File: config.mk
export PLATFORM = asap7
export DESIGN_NAME = alu_result_drain_flat
export DESIGN_NICKNAME = d
export VERILOG_FILES = /design/src/rtl/alu_result_drain_if.sv /design/src/rtl/alu_result_drain.sv /design/src/flat_wrapper.sv
export SDC_FILE = /design/constraint.sdc
export NUM_CORES = 1
export LEC_CHECK = 0
export ABC_AREA = 1
export BUFFER_PORTS_ARGS = -buffer_cell BUFx2_ASAP7_75t_R
export CAP_MARGIN = 30
export CORE_MARGIN = 1.2
export CORE_UTILIZATION = 40
export CORNER = BC
export DETAILED_ROUTE_END_ITERATION = 8
export PLACE_DENSITY_LB_ADDON = 0.2
export SYNTH_ARGS = -nofsm -noshare
export SYNTH_HDL_FRONTEND = slang
export SYNTH_SLANG_ARGS = --single-unit
File: constraint.sdc
# times in ps, capacitances in fF
create_clock -name clock -period 320 [get_ports clock]
set_clock_uncertainty 10 [all_clocks]
set_input_delay 32 -clock clock [delete_from_list [all_inputs] [get_ports clock]]
set_output_delay 32 -clock clock [all_outputs]
set_load 2 [all_outputs]
File: src/rtl/alu_result_drain_if.sv
// Handshake bundle between the ALU result producer, the drain buffer and the
// 32-bit writeback datapath consumer.
interface alu_result_drain_if;
  logic        in_valid;
  logic        in_ready;
  logic [63:0] in_result;
  logic        in_zero;
  logic [3:0]  in_op;
  logic        out_valid;
  logic        out_ready;
  logic [31:0] out_data;
  logic        out_hi;
  logic        out_last;
  logic        out_zero;

  // Environment side: produces results and consumes beats.
  modport master (
    output in_valid, in_result, in_zero, in_op, out_ready,
    input  in_ready, out_valid, out_data, out_hi, out_last, out_zero
  );

  // Drain buffer side.
  modport slave (
    input  in_valid, in_result, in_zero, in_op, out_ready,
    output in_ready, out_valid, out_data, out_hi, out_last, out_zero
  );
endinterface

File: src/rtl/alu_result_drain.sv
// Buffers 64-bit ALU results and drains them as 32-bit beats: multiply and
// divide results go out LO then HI, everything else as a single LO beat.
module alu_result_drain #(
  parameter  int DEPTH = 2,
  localparam int PTR_W = $clog2(DEPTH)
) (
  input  logic               clock,
  input  logic               clear,
  alu_result_drain_if.slave  bus,
  output logic [PTR_W:0]     count,
  output logic               dbg_beat
);

  typedef enum logic { BEAT_LO = 1'b0, BEAT_HI = 1'b1 } beat_e;

  localparam logic [PTR_W:0] FULL = (PTR_W + 1)'(DEPTH);
  localparam logic [3:0] OP_MUL = 4'b0111;
  localparam logic [3:0] OP_DIV = 4'b1010;

  logic [63:0] mem_result [DEPTH];
  logic        mem_zero   [DEPTH];
  logic [3:0]  mem_op     [DEPTH];

  logic [PTR_W-1:0] wptr;
  logic [PTR_W-1:0] rptr;
  beat_e            beat;

  logic        push;
  logic        pop;
  logic        xfer;
  logic        head_wide;
  logic [63:0] head_result;
  logic        head_zero;
  logic [3:0]  head_op;

  // Handshakes: a transfer happens on a rising edge where valid and ready are
  // both high; valid never waits on ready, and a presented beat holds stable
  // until it is accepted. in_ready depends only on count, so a full buffer
  // refuses a push even when a pop happens in the same cycle.
  assign bus.in_ready  = (count != FULL);
  assign bus.out_valid = (count != '0);

  assign push = bus.in_valid && bus.in_ready;
  assign xfer = bus.out_valid && bus.out_ready;

  assign head_result = mem_result[rptr];
  assign head_zero   = mem_zero[rptr];
  assign head_op     = mem_op[rptr];
  assign head_wide   = (head_op == OP_MUL) || (head_op == OP_DIV);

  // A wide head stays put while its LO beat goes out; the HI beat pops it.
  assign pop = xfer && !(head_wide && (beat == BEAT_LO));

  assign dbg_beat = beat;

  always_comb begin
    bus.out_data = '0;
    bus.out_hi   = 1'b0;
    bus.out_last = 1'b0;
    bus.out_zero = 1'b0;
    if (bus.out_valid) begin
      bus.out_data = (beat == BEAT_HI) ? head_result[63:32] : head_result[31:0];
      bus.out_hi   = (beat == BEAT_HI);
      bus.out_last = !head_wide || (beat == BEAT_HI);
      bus.out_zero = head_zero;
    end
  end

  // Storage is not reset; entries are only read once count says they are valid.
  always_ff @(posedge clock) begin
    if (push) begin
      mem_result[wptr] <= bus.in_result;
      mem_zero[wptr]   <= bus.in_zero;
      mem_op[wptr]     <= bus.in_op;
    end
  end

  always_ff @(posedge clock or posedge clear) begin
    if (clear) begin
      wptr  <= '0;
      rptr  <= '0;
      count <= '0;
      beat  <= BEAT_LO;
    end else begin
      if (push) wptr <= wptr + 1'b1;
      if (pop)  rptr <= rptr + 1'b1;
      case ({push, pop})
        2'b10:   count <= count + 1'b1;
        2'b01:   count <= count - 1'b1;
        default: count <= count;
      endcase
      if (xfer) begin
        beat <= (head_wide && (beat == BEAT_LO)) ? BEAT_HI : BEAT_LO;
      end
    end
  end

endmodule

File: src/flat_wrapper.sv
// flat-port wrapper written by rule: the top's interface ports become plain ports
module alu_result_drain_flat 
#(
  parameter  int DEPTH = 2,
  localparam int PTR_W = $clog2(DEPTH)
)
  (clock, clear, count, dbg_beat, bus_in_valid, bus_in_result, bus_in_zero, bus_in_op, bus_out_ready, bus_in_ready, bus_out_valid, bus_out_data, bus_out_hi, bus_out_last, bus_out_zero);
  alu_result_drain_if bus_i ();
  input  logic clock;
  input  logic clear;
  output logic [PTR_W:0] count;
  output logic dbg_beat;
  input wire logic [$bits(bus_i.in_valid)-1:0] bus_in_valid;
  input wire logic [$bits(bus_i.in_result)-1:0] bus_in_result;
  input wire logic [$bits(bus_i.in_zero)-1:0] bus_in_zero;
  input wire logic [$bits(bus_i.in_op)-1:0] bus_in_op;
  input wire logic [$bits(bus_i.out_ready)-1:0] bus_out_ready;
  output wire logic [$bits(bus_i.in_ready)-1:0] bus_in_ready;
  output wire logic [$bits(bus_i.out_valid)-1:0] bus_out_valid;
  output wire logic [$bits(bus_i.out_data)-1:0] bus_out_data;
  output wire logic [$bits(bus_i.out_hi)-1:0] bus_out_hi;
  output wire logic [$bits(bus_i.out_last)-1:0] bus_out_last;
  output wire logic [$bits(bus_i.out_zero)-1:0] bus_out_zero;
  assign bus_i.in_valid = bus_in_valid;
  assign bus_i.in_result = bus_in_result;
  assign bus_i.in_zero = bus_in_zero;
  assign bus_i.in_op = bus_in_op;
  assign bus_i.out_ready = bus_out_ready;
  assign bus_in_ready = bus_i.in_ready;
  assign bus_out_valid = bus_i.out_valid;
  assign bus_out_data = bus_i.out_data;
  assign bus_out_hi = bus_i.out_hi;
  assign bus_out_last = bus_i.out_last;
  assign bus_out_zero = bus_i.out_zero;
  alu_result_drain #(.DEPTH(DEPTH)) u_core (.clock(clock), .clear(clear), .bus(bus_i), .count(count), .dbg_beat(dbg_beat));
endmodule
* Yosys cells after proc, flatten, opt, wreduce, memory -nomap -nowiden
Memory sizes are Yosys's and may differ from the RTL's. Index checks and enable logic that the tools add are counted.
Operators by class: multiplexer cells 9, equal/unequal tests 5, bitwise gates (word level) 1, $add $sub $neg 4, reductions and logical operators 10
Operators by type and width (count):
- 2-to-1 mux 32 bit | 2
- 2-to-1 mux 1 bit | 6
- equality test 4 x 3 -> 1 bit (second input constant) | 1
- equality test 4 bit (second input constant) | 1
- logical AND 1 bit | 4
- one-hot mux 2 bit (2 select lines) | 1
- nonzero test 2 bit | 2
- adder 1 bit (second input constant) | 2
- adder 2 x 1 -> 2 bit (second input constant) | 1
- equality test 2 x 1 -> 1 bit (second input constant) | 1
- equality test 2 bit (second input constant) | 1
- zero test 1 bit | 2
- logical OR 1 bit | 2
- != test 2 bit (second input constant) | 1
- subtractor 2 x 1 -> 2 bit (second input constant) | 1
- NOT 1 bit | 1
Word-level totals: memory bits (writable) 138, flip-flop bits (word level) 5, output and inout bits 40, memories kept 3, input bits 73, word-level logic and storage cells 36
Memory list:
- u_core.mem_result | depth 2, width 64, read ports 1, clocked after memory_dff 0, wr ports 1, RTL line alu_result_drain.sv:20 | logic [63:0] mem_result [DEPTH];
- u_core.mem_op | depth 2, width 4, read ports 1, clocked after memory_dff 0, wr ports 1, RTL line alu_result_drain.sv:22 | logic [3:0] mem_op [DEPTH];
- u_core.mem_zero | depth 2, width 1, read ports 1, clocked after memory_dff 0, wr ports 1, RTL line alu_result_drain.sv:21 | logic mem_zero [DEPTH];

* Depth between registers and ports, before layout
Gate-level depths: netlist of run 1. An unclocked memory read counts as a cell.
depth in word-level cells 8, gate-level depth with buffers 11, gate-level depth less buffers 10

* Worst setup path after synthesis of run 1
OpenSTA, ideal clock, no wires.
path type flip-flop to output port, start point register u_core.rptr, end point output bus_out_data[19], data required time 278.0 ps, stages on the path, launching flop included 8, slack 111.4 ps, data arrival time 166.6 ps, cells stage by stage DFFASRHQNx1 BUFx6f BUFx12f BUFx2 BUFx2 AO21x1 AO21x1 AOI21x1
On the way: word-level cells in the longest chain between the ends 3
Ends and longest elaborated chain:
- from (decl) | RTL line alu_result_drain.sv:25 | logic [PTR_W-1:0] rptr;
- from (signal assigned) | RTL line alu_result_drain.sv:86 | if (pop) rptr <= rptr + 1'b1;
- memory (2 x 64 bit)
- 2-to-1 mux 32 bit | RTL line alu_result_drain.sv:62 | bus.out_data = (beat == BEAT_HI) ? head_result[63:32] : head_result[31:0];
- 2-to-1 mux 32 bit | RTL line alu_result_drain.sv:61 | if (bus.out_valid) begin
- to (decl) | RTL line flat_wrapper.sv:20 | output wire logic [$bits(bus_i.out_data)-1:0] bus_out_data;
Every way passes these cells.

* Final worst setup path of run 1
start point register u_core.rptr, end point output bus_out_data[16]
The elaborated chain is that of the path after synthesis.

==> results.yml, run 1 <==
status:
  status: "complete, no violations"
logic_synthesis:
  ys_top_cells_by_area: "DFFHQNx1 (43%), AO21x1 (20%), NOR2x1 (14%), AOI21x1 (4.7%), NAND2x1 (4.0%)"
  synth_top_area_cell: "DFFHQNx1"
  synthCells: 716
  synth_top_area_share_pct: 42.6
  ys_ff_latch: 143
  synth_cell_types: 27
  synth_warnings: 1
  synthesis.area_um2: 94.5
  syn_area_per_cell_um2: 0.132
  seq_area_frac_synth_pct: 44.6
setup_path:
  cp_slowest_stage_delay_ps: 54
  worst_r2r_path_depth: 10
  crit_chain: "INVx2 -> BUFx3 -> AO21x1 -> AO21x1 -> AOI21x1 -> BUFx2"
  start_kind: "flop"
  required_ps: 278
  end_kind: "output port"
  critPathMaxFanout: 24
  critPathSlowestCell: "DFFASRHQNx1"
  crit_start: "u_core.rptr"
  reg2reg_from: "u_core.rptr"
  crit_type: "flop to output port"
  cpMostUsedCell: "AO21x1"
  cp.arrival_ps: 266
  rr_endpoint: "u_core.count[1]"
  r2r_slack_ps: 73
finish:
  nFillCells: 1189
  register_area_um2: 42.1
  diodes: 0
  multiInputGateArea_um2: 46.8
  syn_to_final_growth_pct: 37.4
  final_nets: 1166
  drive_gt1_share_pct: 42.9
  final_area_um2: 130
drt:
  dr.first_iter.drc_count: 157
  wl_per_cell_um: 1.77
  wl_m2_um: 890
  wl_m3_um: 1040
  vias: 7654
  dr.pass1.iters: 3
  vias_per_cell: 6.28
  routed_wl_um: 2160
  ant_nets: 0
  wl_m4_um: 168
  drc: 0
placement:
  hpwl_um: 1310
  portBuffers: 112
  gp_congestion: 0.524
  placed_area_um2: 103
timing:
  fin_setup_tns_ps: 0
  setup_viol: 0
  grt_setup_unrepaired: "false"
  hold_slack_ps: 2.73
  max_freq_mhz: 3250
  finalCritPeriodShare_pct: 96.2
  hold_viol: 0
  period_minus_slack_ps: 308
  slew_violations: 0
  slew_headroom_pct: 69.2
  worst_pin_slew_ps: 98.6
floorplan:
  coreArea_um2: 231
  initial_core_util_pct: 40.9
  io_pins: 113
  die_x_um: 17.8
  num_rows: 56
  fp.dieH_um: 17.8
  dieArea_um2: 316
cts:
  cts.root.buffer_cell: "BUFx4"
  clock-sinks: 143
  clk_latency_ps: 62
  cts_buffers: 17
  cts_tree: "built"
  h-tree-depth: 4
  clkSlewWorstSetupHoldPaths_ps: 12
  cts.path.max_buffers: 2
power:
  p_per_area_mw_per_mm2: 36900
  pwr-share-comb_pct: 50.6
  p_sw_w: 0.00176
  p_leak_nw: 74.8
  seq_power_share_pct: 33.3
  clkPwrFrac_pct: 16.1
  vdd_drop_max_v: 0.0142
  swShare_pct: 36.7
  power_w: 0.00479
  p_int_w: 0.00303
grt:
  grt_max_degree: 79
  grt_pass1_wl_um: 3330
  track_usage_pct: 7.89
  grt-ovfl-total: 0
  grt_pass1_vias: 7150
hold_path:
  hp-class: "input port to flop"
  whs_path_depth: 4
  hold_end: "u_core.mem_result[0][40]"
  min_from: "bus_in_result[40]"
job:
  max_cap_viol_count: 0
-- power by group through the flow --
stage	clock [W]	sequential (W)	combinational [W]
2_1_floorplan	0	0.00158	0.00184
3_3_place_gp	0	0.00160	0.00212
3_5_place_dp	0	0.00161	0.00214
4_1_cts	0.000778	0.00159	0.00233
5_1_grt	0.000798	0.00161	0.00255
6_report	0.000771	0.00159	0.00242
-- cells by family after synthesis --
group,share of synthesized area [%]
AOI/OAI and AO/OA,26.9
and+or+nand+nor,21.7
DFF,44.6
buffers and inverters,6.25
xor gates and xnor gates,0.509
other,0.0463
-- per-stage QoR --
stage	setup slack [ps]	std cells	util, %
finish	12.3	1218	56.2
global route	1.97	1218	56.2
CTS	2.13	1125	53.1
detailed placement	62.5	904	44.5
global placement	62.3	904	44.5
floorplan	111	720	-
-- critical path: cells and delay by family, from the launching register on --
| kind | cells | cell delay, ps |
|---|---|---|
| buffers and inverters | 3 | 87 |
| DFF | 1 | 54 |
| AOI/OAI and AO/OA | 3 | 50 |
-- cell usage in the layout (no fill, tap or decap), drive strengths merged --
master and n:
AND2 17, OA21 1, BUF 435, OR2 1
AO32 13, XOR2 3, DFFASRHQN 5, NAND3 1
OAI21 5, DFFHQN 138, NOR3 2, AOI21 38
TIEHI 5, INV 22, AO21 215, AND3 2
NOR2 156, NAND2 47
-- state kept, by name (all words and copies together), names as in the netlist --
signal             cells
u_core.dbg_beat        1
u_core.mem_zero        2
u_core.count           2
u_core.wptr            1
u_core.mem_result    128
u_core.mem_op          8
u_core.rptr            1
-- worst max-delay path by stage --
stage / end / depth (start not counted)
2_1_floorplan: bus_out_data[19] / 7
3_3_place_gp: bus_out_last / 8
3_5_place_dp: bus_out_last / 8
4_1_cts: bus_out_last / 8
5_1_grt: bus_out_data[16] / 6
6_report: bus_out_data[16] / 6
-- cell usage after synthesis, drive strengths merged --
master     count
AO21         215
NOR2         156
DFFHQN       138
BUF           55
NAND2         47
AOI21         38
AND2          17
INV           16
AO32          13
DFFASRHQN      5
OAI21          5
XOR2           3
AND3           2
NOR3           2
NAND3          1
OA21           1
OR2            1
TIEHI          1
-- per-layer routing --
layer  track usage [%]  part of all wire [%]
M7                   0                     0
M6                   0                     0
M5                2.21                   3.0
M4                2.55                   7.8
M3                15.4                    48
M2                18.4                    41
-- final cells by class --
cell class              count  share of cell area [%]
clock inverters             6                   0.506
well taps                 112                    2.52
tie cells                   5                   0.169
repair buffers            409                    23.6
flip-flops and latches    143                    32.5
clock buffers              26                    4.11
multi-input cells         501                    36.1
inverters                  16                   0.573
-- timing repair --
item | CTS | global route
gates resized for setup | 1 | 5
pin swaps | 0 | 1
cloned | 0 | 1
hold endpoints to repair | 144 | 51
hold buffers | 189 | 92
setup buffers | 0 | 0
endpoints found under the setup margin | 1 | 1
No activity file was read; power rests on OpenSTA's default activity.
==> inputs of run 2 (changes only) <==
--- a/config.mk
+++ b/config.mk
@@ -9,10 +9,11 @@
 export BUFFER_PORTS_ARGS = -buffer_cell BUFx2_ASAP7_75t_R
 export CAP_MARGIN = 30
 export CORE_MARGIN = 1.2
-export CORE_UTILIZATION = 40
+export CORE_UTILIZATION = 35
 export CORNER = BC
 export DETAILED_ROUTE_END_ITERATION = 8
 export PLACE_DENSITY_LB_ADDON = 0.2
+export RECOVER_POWER = 100
 export SYNTH_ARGS = -nofsm -noshare
 export SYNTH_HDL_FRONTEND = slang
 export SYNTH_SLANG_ARGS = --single-unit
==> run 2 against run 1 <==
  * Power down 0.69%
  * Clock power grew 2%
  * Combinational power down 2%
  * Sequential power about the same
  * Global-route usage decreased by 0.95 points
  * Wire length fell by 3.7%
  * Die area grew 12%
  * Via count decreased by 2.5%
  * First-iteration DRC count decreased by 28%
  * Sequential share of layout area is essentially flat
  * Critical path type is now flop to flop
  * Largest cell class unchanged
==> results.yml, run 2 (synthesis gave the netlist of run 1 again) <==
cts:
  clkSlewWorstSetupHoldPaths_ps: 12
  cts.path.max_buffers: 2
  h-tree-depth: 4
  cts_hold_repair.buffers: 191
  cts_tree: "built"
  cts.root.buffer_cell: "BUFx4"
  post-cts-setup-buffers: 0
  clock-sinks: 143
  clk_latency_ps: 62
  post_cts_resized: 0
  cts_buffers: 17
drt:
  drc: 0
  vias: 7463
  wl_per_cell_um: 1.70
  wl_m2_um: 916
  wl_m3_um: 974
  ant_nets: 0
  dr.pass1.iters: 3
  vias_per_cell: 6.09
  wl_m4_um: 128
  routed_wl_um: 2080
  dr.first_iter.drc_count: 113
floorplan:
  die_x_um: 18.8
  initial_core_util_pct: 35.6
  num_rows: 60
  dieArea_um2: 354
  fp.dieH_um: 18.8
  io_pins: 113
  coreArea_um2: 265
placement:
  hpwl_um: 1310
  gp_congestion: 0.515
  dp_cells: 913
  portBuffers: 112
  dp_slack_ps: 80.8
power:
  swShare_pct: 36.6
  p_leak_nw: 73.9
  vdd_drop_max_v: 0.0131
  pwr-share-comb_pct: 50.2
  seq_power_share_pct: 33.4
  p_per_area_mw_per_mm2: 36600
  power_w: 0.00475
  p_int_w: 0.00302
  p_sw_w: 0.00174
  clkPwrFrac_pct: 16.5
finish:
  diodes: 0
  multiInputGateArea_um2: 46.5
  final_nets: 1165
  fin_cells: 1225
  largest_reg_flops: 128
  nFillCells: 1437
  regMostFlops: "u_core.mem_result"
  syn_to_final_growth_pct: 37.5
  drive_gt1_share_pct: 42.6
  top_regs: "u_core.mem_result x128, u_core.mem_op x8"
  layout_commonest_cell: "BUFx2"
  fin_util_pct: 49.0
  mostFrequentLayoutCells: "BUFx2 (401), AO21x1 (215), NOR2x1 (153)"
  register_area_um2: 42.1
timing:
  max_freq_mhz: 3260
  fin_ws_ps: 13.3
  worst_pin_slew_ps: 206
  slew_headroom_pct: 35.5
  fin_setup_tns_ps: 0
  period_minus_slack_ps: 307
  setup_viol: 0
  hold_viol: 0
  slew_violations: 0
  grt_setup_unrepaired: "false"
  finalCritPeriodShare_pct: 95.8
setup_path:
  critPathMaxFanout: 30
  crit_type: "flop to flop"
  start_kind: "flop"
  end_kind: "flop"
  required_ps: 367
  cp.arrival_ps: 354
grt:
  grt_max_degree: 46
  grt_pass1_wl_um: 3260
  grt-ovfl-total: 0
  track_usage_pct: 6.94
  grt_pass1_vias: 6843
job:
  max_cap_viol_count: 0
hold_path:
  hp-class: "input port to flop"
status:
  status: "complete, no violations"
==> run 2: worst paths after layout <==
path / startpoint / endpoint / slack (ps) / cells past startpoint
max in group asynchronous: clear / u_core.rptr / 274 / 6
max reg2reg: u_core.count[0] / u_core.mem_result[1][43] / 13 / 6
min reg2reg: u_core.mem_result[0][18] / u_core.mem_result[0][18] / 39 / 2
min in group asynchronous: clear / u_core.wptr / 7 / 6
max: u_core.count[0] / u_core.mem_result[1][43] / 13 / 6
min: bus_in_valid / u_core.wptr / 2 / 3
==> run 2: area by class of cell <==
cell class	count	share of cell area (%)
multi-input cells	501	35.8
repair buffers	408	23.2
well taps	120	2.69
inverters	16	0.561
clock inverters	9	1.22
flip-flops and latches	143	32.4
clock buffers	23	3.93
tie cells	5	0.168
==> run 2: power by group through the flow <==
stage | Sequential [W] | Clock [W] | Combinational, W
4_1_cts | 0.00159 | 0.000793 | 0.00233
2_1_floorplan | 0.00158 | 0 | 0.00184
3_5_place_dp | 0.00161 | 0 | 0.00214
3_3_place_gp | 0.00161 | 0 | 0.00214
6_report | 0.00159 | 0.000784 | 0.00238
5_1_grt | 0.00161 | 0.000814 | 0.00252
==> run 2: critical path, stage by stage (launching register included) <==
cell	delay, ps
DFFASRHQNx1	61
NAND2x2	21
AND3x1	100
BUFx2	53
NOR2x1	12
AO21x1	17
BUFx2	13
==> run 2: metrics by stage <==
step                      hold slack (ps)  cell area [µm²]
final                                1.58              130
after global placement               30.5              103
after CTS                           -26.8              124
after detailed placement             30.4              103
after floorplan                      19.8             94.6
after global routing               -0.535              130
==> run 2: routing by layer <==
metal | GRT usage (%) | vias up | part of all wire, %
M6 | 0 | 0 | 0
M5 | 2.05 | 0 | 3.0
M2 | 16.3 | 3968 | 44
M4 | 2.22 | 70 | 6.2
M7 | 0 | - | 0
M3 | 13.3 | 288 | 47
M1 | - | 3137 | -
==> inputs of run 3 (changes only) <==
--- a/config.mk
+++ b/config.mk
@@ -11,9 +11,11 @@
 export CORE_MARGIN = 1.2
 export CORE_UTILIZATION = 35
 export CORNER = BC
+export CTS_BUF_LIST = BUFx8_ASAP7_75t_R
 export DETAILED_ROUTE_END_ITERATION = 8
 export PLACE_DENSITY_LB_ADDON = 0.2
 export RECOVER_POWER = 100
+export SETUP_SLACK_MARGIN = 20.0
 export SYNTH_ARGS = -nofsm -noshare
 export SYNTH_HDL_FRONTEND = slang
 export SYNTH_SLANG_ARGS = --single-unit
==> run 3 against run 2 <==
  * Global-route usage fell by 0.19 points
  * Critical path depth did not move
  * Fmax rose by 3.2%
  * Cell area fell by 9.2%
  * Register-to-register slack improved by 14 ps
  * Clock power fell by 26%
  * Via count fell by 9.3%
  * Critical endpoint is now bus_out_data[25]
  * Largest cell class unchanged
==> results.yml, run 3 (synthesis gave the netlist of run 1 again) <==
timing:
  period_minus_slack_ps: 297
  hold_viol: 0
  finalCritPeriodShare_pct: 92.9
  max_freq_mhz: 3360
  worst_pin_slew_ps: 207
  grt_setup_unrepaired: "false"
  setup_viol: 0
  slew_headroom_pct: 35.4
  slew_violations: 0
  hold_slack_ps: 1.83
  fin_setup_tns_ps: 0
finish:
  nFillCells: 1412
  regMostFlops: "u_core.mem_result"
  drive_gt1_share_pct: 34.0
  largest_reg_flops: 128
  final_nets: 1023
  layout_commonest_cell: "BUFx2"
  top_regs: "u_core.mem_result x128, u_core.mem_op x8"
  diodes: 0
  register_area_um2: 42.1
  multiInputGateArea_um2: 46.5
  mostFrequentLayoutCells: "BUFx2 (259), AO21x1 (215), NOR2x1 (154)"
  syn_to_final_growth_pct: 24.8
  final_area_um2: 118
cts:
  clock-sinks: 143
  cts.root.buffer_cell: "BUFx8"
  clk_latency_ps: 49
  h-tree-depth: 4
  clkSlewWorstSetupHoldPaths_ps: 13
  cts.path.max_buffers: 2
  cts_buffers: 17
  cts_tree: "built"
grt:
  grt_pass1_wl_um: 3160
  grt_max_degree: 46
  track_usage_pct: 6.75
  grt-ovfl-total: 0
  grt_pass1_vias: 6453
placement:
  portBuffers: 112
  hpwl_um: 1310
  placed_area_um2: 103
  gp_congestion: 0.515
power:
  vdd_drop_max_v: 0.0127
  power_w: 0.00431
  p_leak_nw: 65.9
  p_per_area_mw_per_mm2: 36600
floorplan:
  coreArea_um2: 265
  die_x_um: 18.8
  initial_core_util_pct: 35.6
  dieArea_um2: 354
  fp.dieH_um: 18.8
  num_rows: 60
  io_pins: 113
setup_path:
  critPathMaxFanout: 31
  crit_type: "flop to output port"
  critPathSlowestCell: "BUFx2"
  cp.arrival_ps: 255
  start_kind: "flop"
  cp_top_family: "buffers and inverters"
  crit_chain: "INVx1 -> BUFx2 -> AO21x1 -> AO21x1 -> AOI21x1 -> BUFx2"
  end_kind: "output port"
  path_buf_inv: 3
  cp_slowest_stage_delay_ps: 52
  required_ps: 278
drt:
  wl_per_cell_um: 1.82
  ant_nets: 0
  vias_per_cell: 6.25
  vias: 6768
  dr.first_iter.drc_count: 121
  routed_wl_um: 1970
  dr.pass1.iters: 3
  drc: 0
status:
  status: "complete, no violations"
hold_path:
  hp-class: "input port to flop"
job:
  max_cap_viol_count: 0
-- run 3: cell count changes in the layout (fill, tap and decap cells not counted), sizes merged --
cell | before | now
BUF | 431 | 284
INV | 22 | 27
-- run 3: per-stage QoR --
stage	setup WS [ps]	utilization, %	std cells
after global routing	10.8	44.5	1083
after floorplan	111	-	720
after CTS	29.5	44.5	1078
final	22.8	44.5	1083
after detailed placement	80.8	38.9	913
after global placement	83.3	38.9	913
-- run 3: tightest hold or removal path, stage by stage --
cell    delay (ps)
BUFx2           10
BUFx2           13
AO21x1          15
-- run 3: area by class of cell --
type                            count  area share [%]
Inverter                           16           0.594
Multi-Input combinational cell    501            39.4
Tie cell                            5           0.186
Timing Repair Buffer              266            16.7
Clock inverter                     14            1.66
Clock buffer                       18            2.67
Tap cell                          120            2.97
Sequential cell                   143            35.7
-- run 3: repair_timing --
| action | CTS | global route |
|---|---|---|
| endpoints found under the setup margin | 0 | 1 |
| hold endpoints to repair | 143 | 7 |
| setup buffers | 0 | 0 |
| gates resized for setup | 0 | 1 |
| hold buffers | 133 | 5 |
-- run 3: routing by layer --
layer	global-route usage, %	vias up	routed length, µm
M7	0	-	0
M6	0	0	0
M5	2.02	0	61
M4	2.34	64	126
M3	12.5	252	887
M2	16.2	3599	899
M1	-	2853	-
-- run 3: path summary, 6_finish.rpt --
kind / startpoint / to / slack, ps / cells after the start
min in group asynchronous: clear / u_core.dbg_beat / 3 / 4
setup / recovery: u_core.rptr / bus_out_data[25] / 23 / 6
hold reg to reg: u_core.mem_result[0][11] / u_core.mem_result[0][11] / 39 / 2
max in group asynchronous: clear / u_core.rptr / 283 / 4
hold / removal: bus_in_result[32] / u_core.mem_result[1][32] / 2 / 3
setup reg to reg: u_core.count[1] / u_core.mem_result[1][43] / 28 / 6
-- run 3: where the power goes --
| group | switching (W) | internal [W] |
|---|---|---|
| Sequential | 0.000265 | 0.00132 |
| Combinational | 0.00110 | 0.00105 |
| Clock | 0.000297 | 0.000284 |
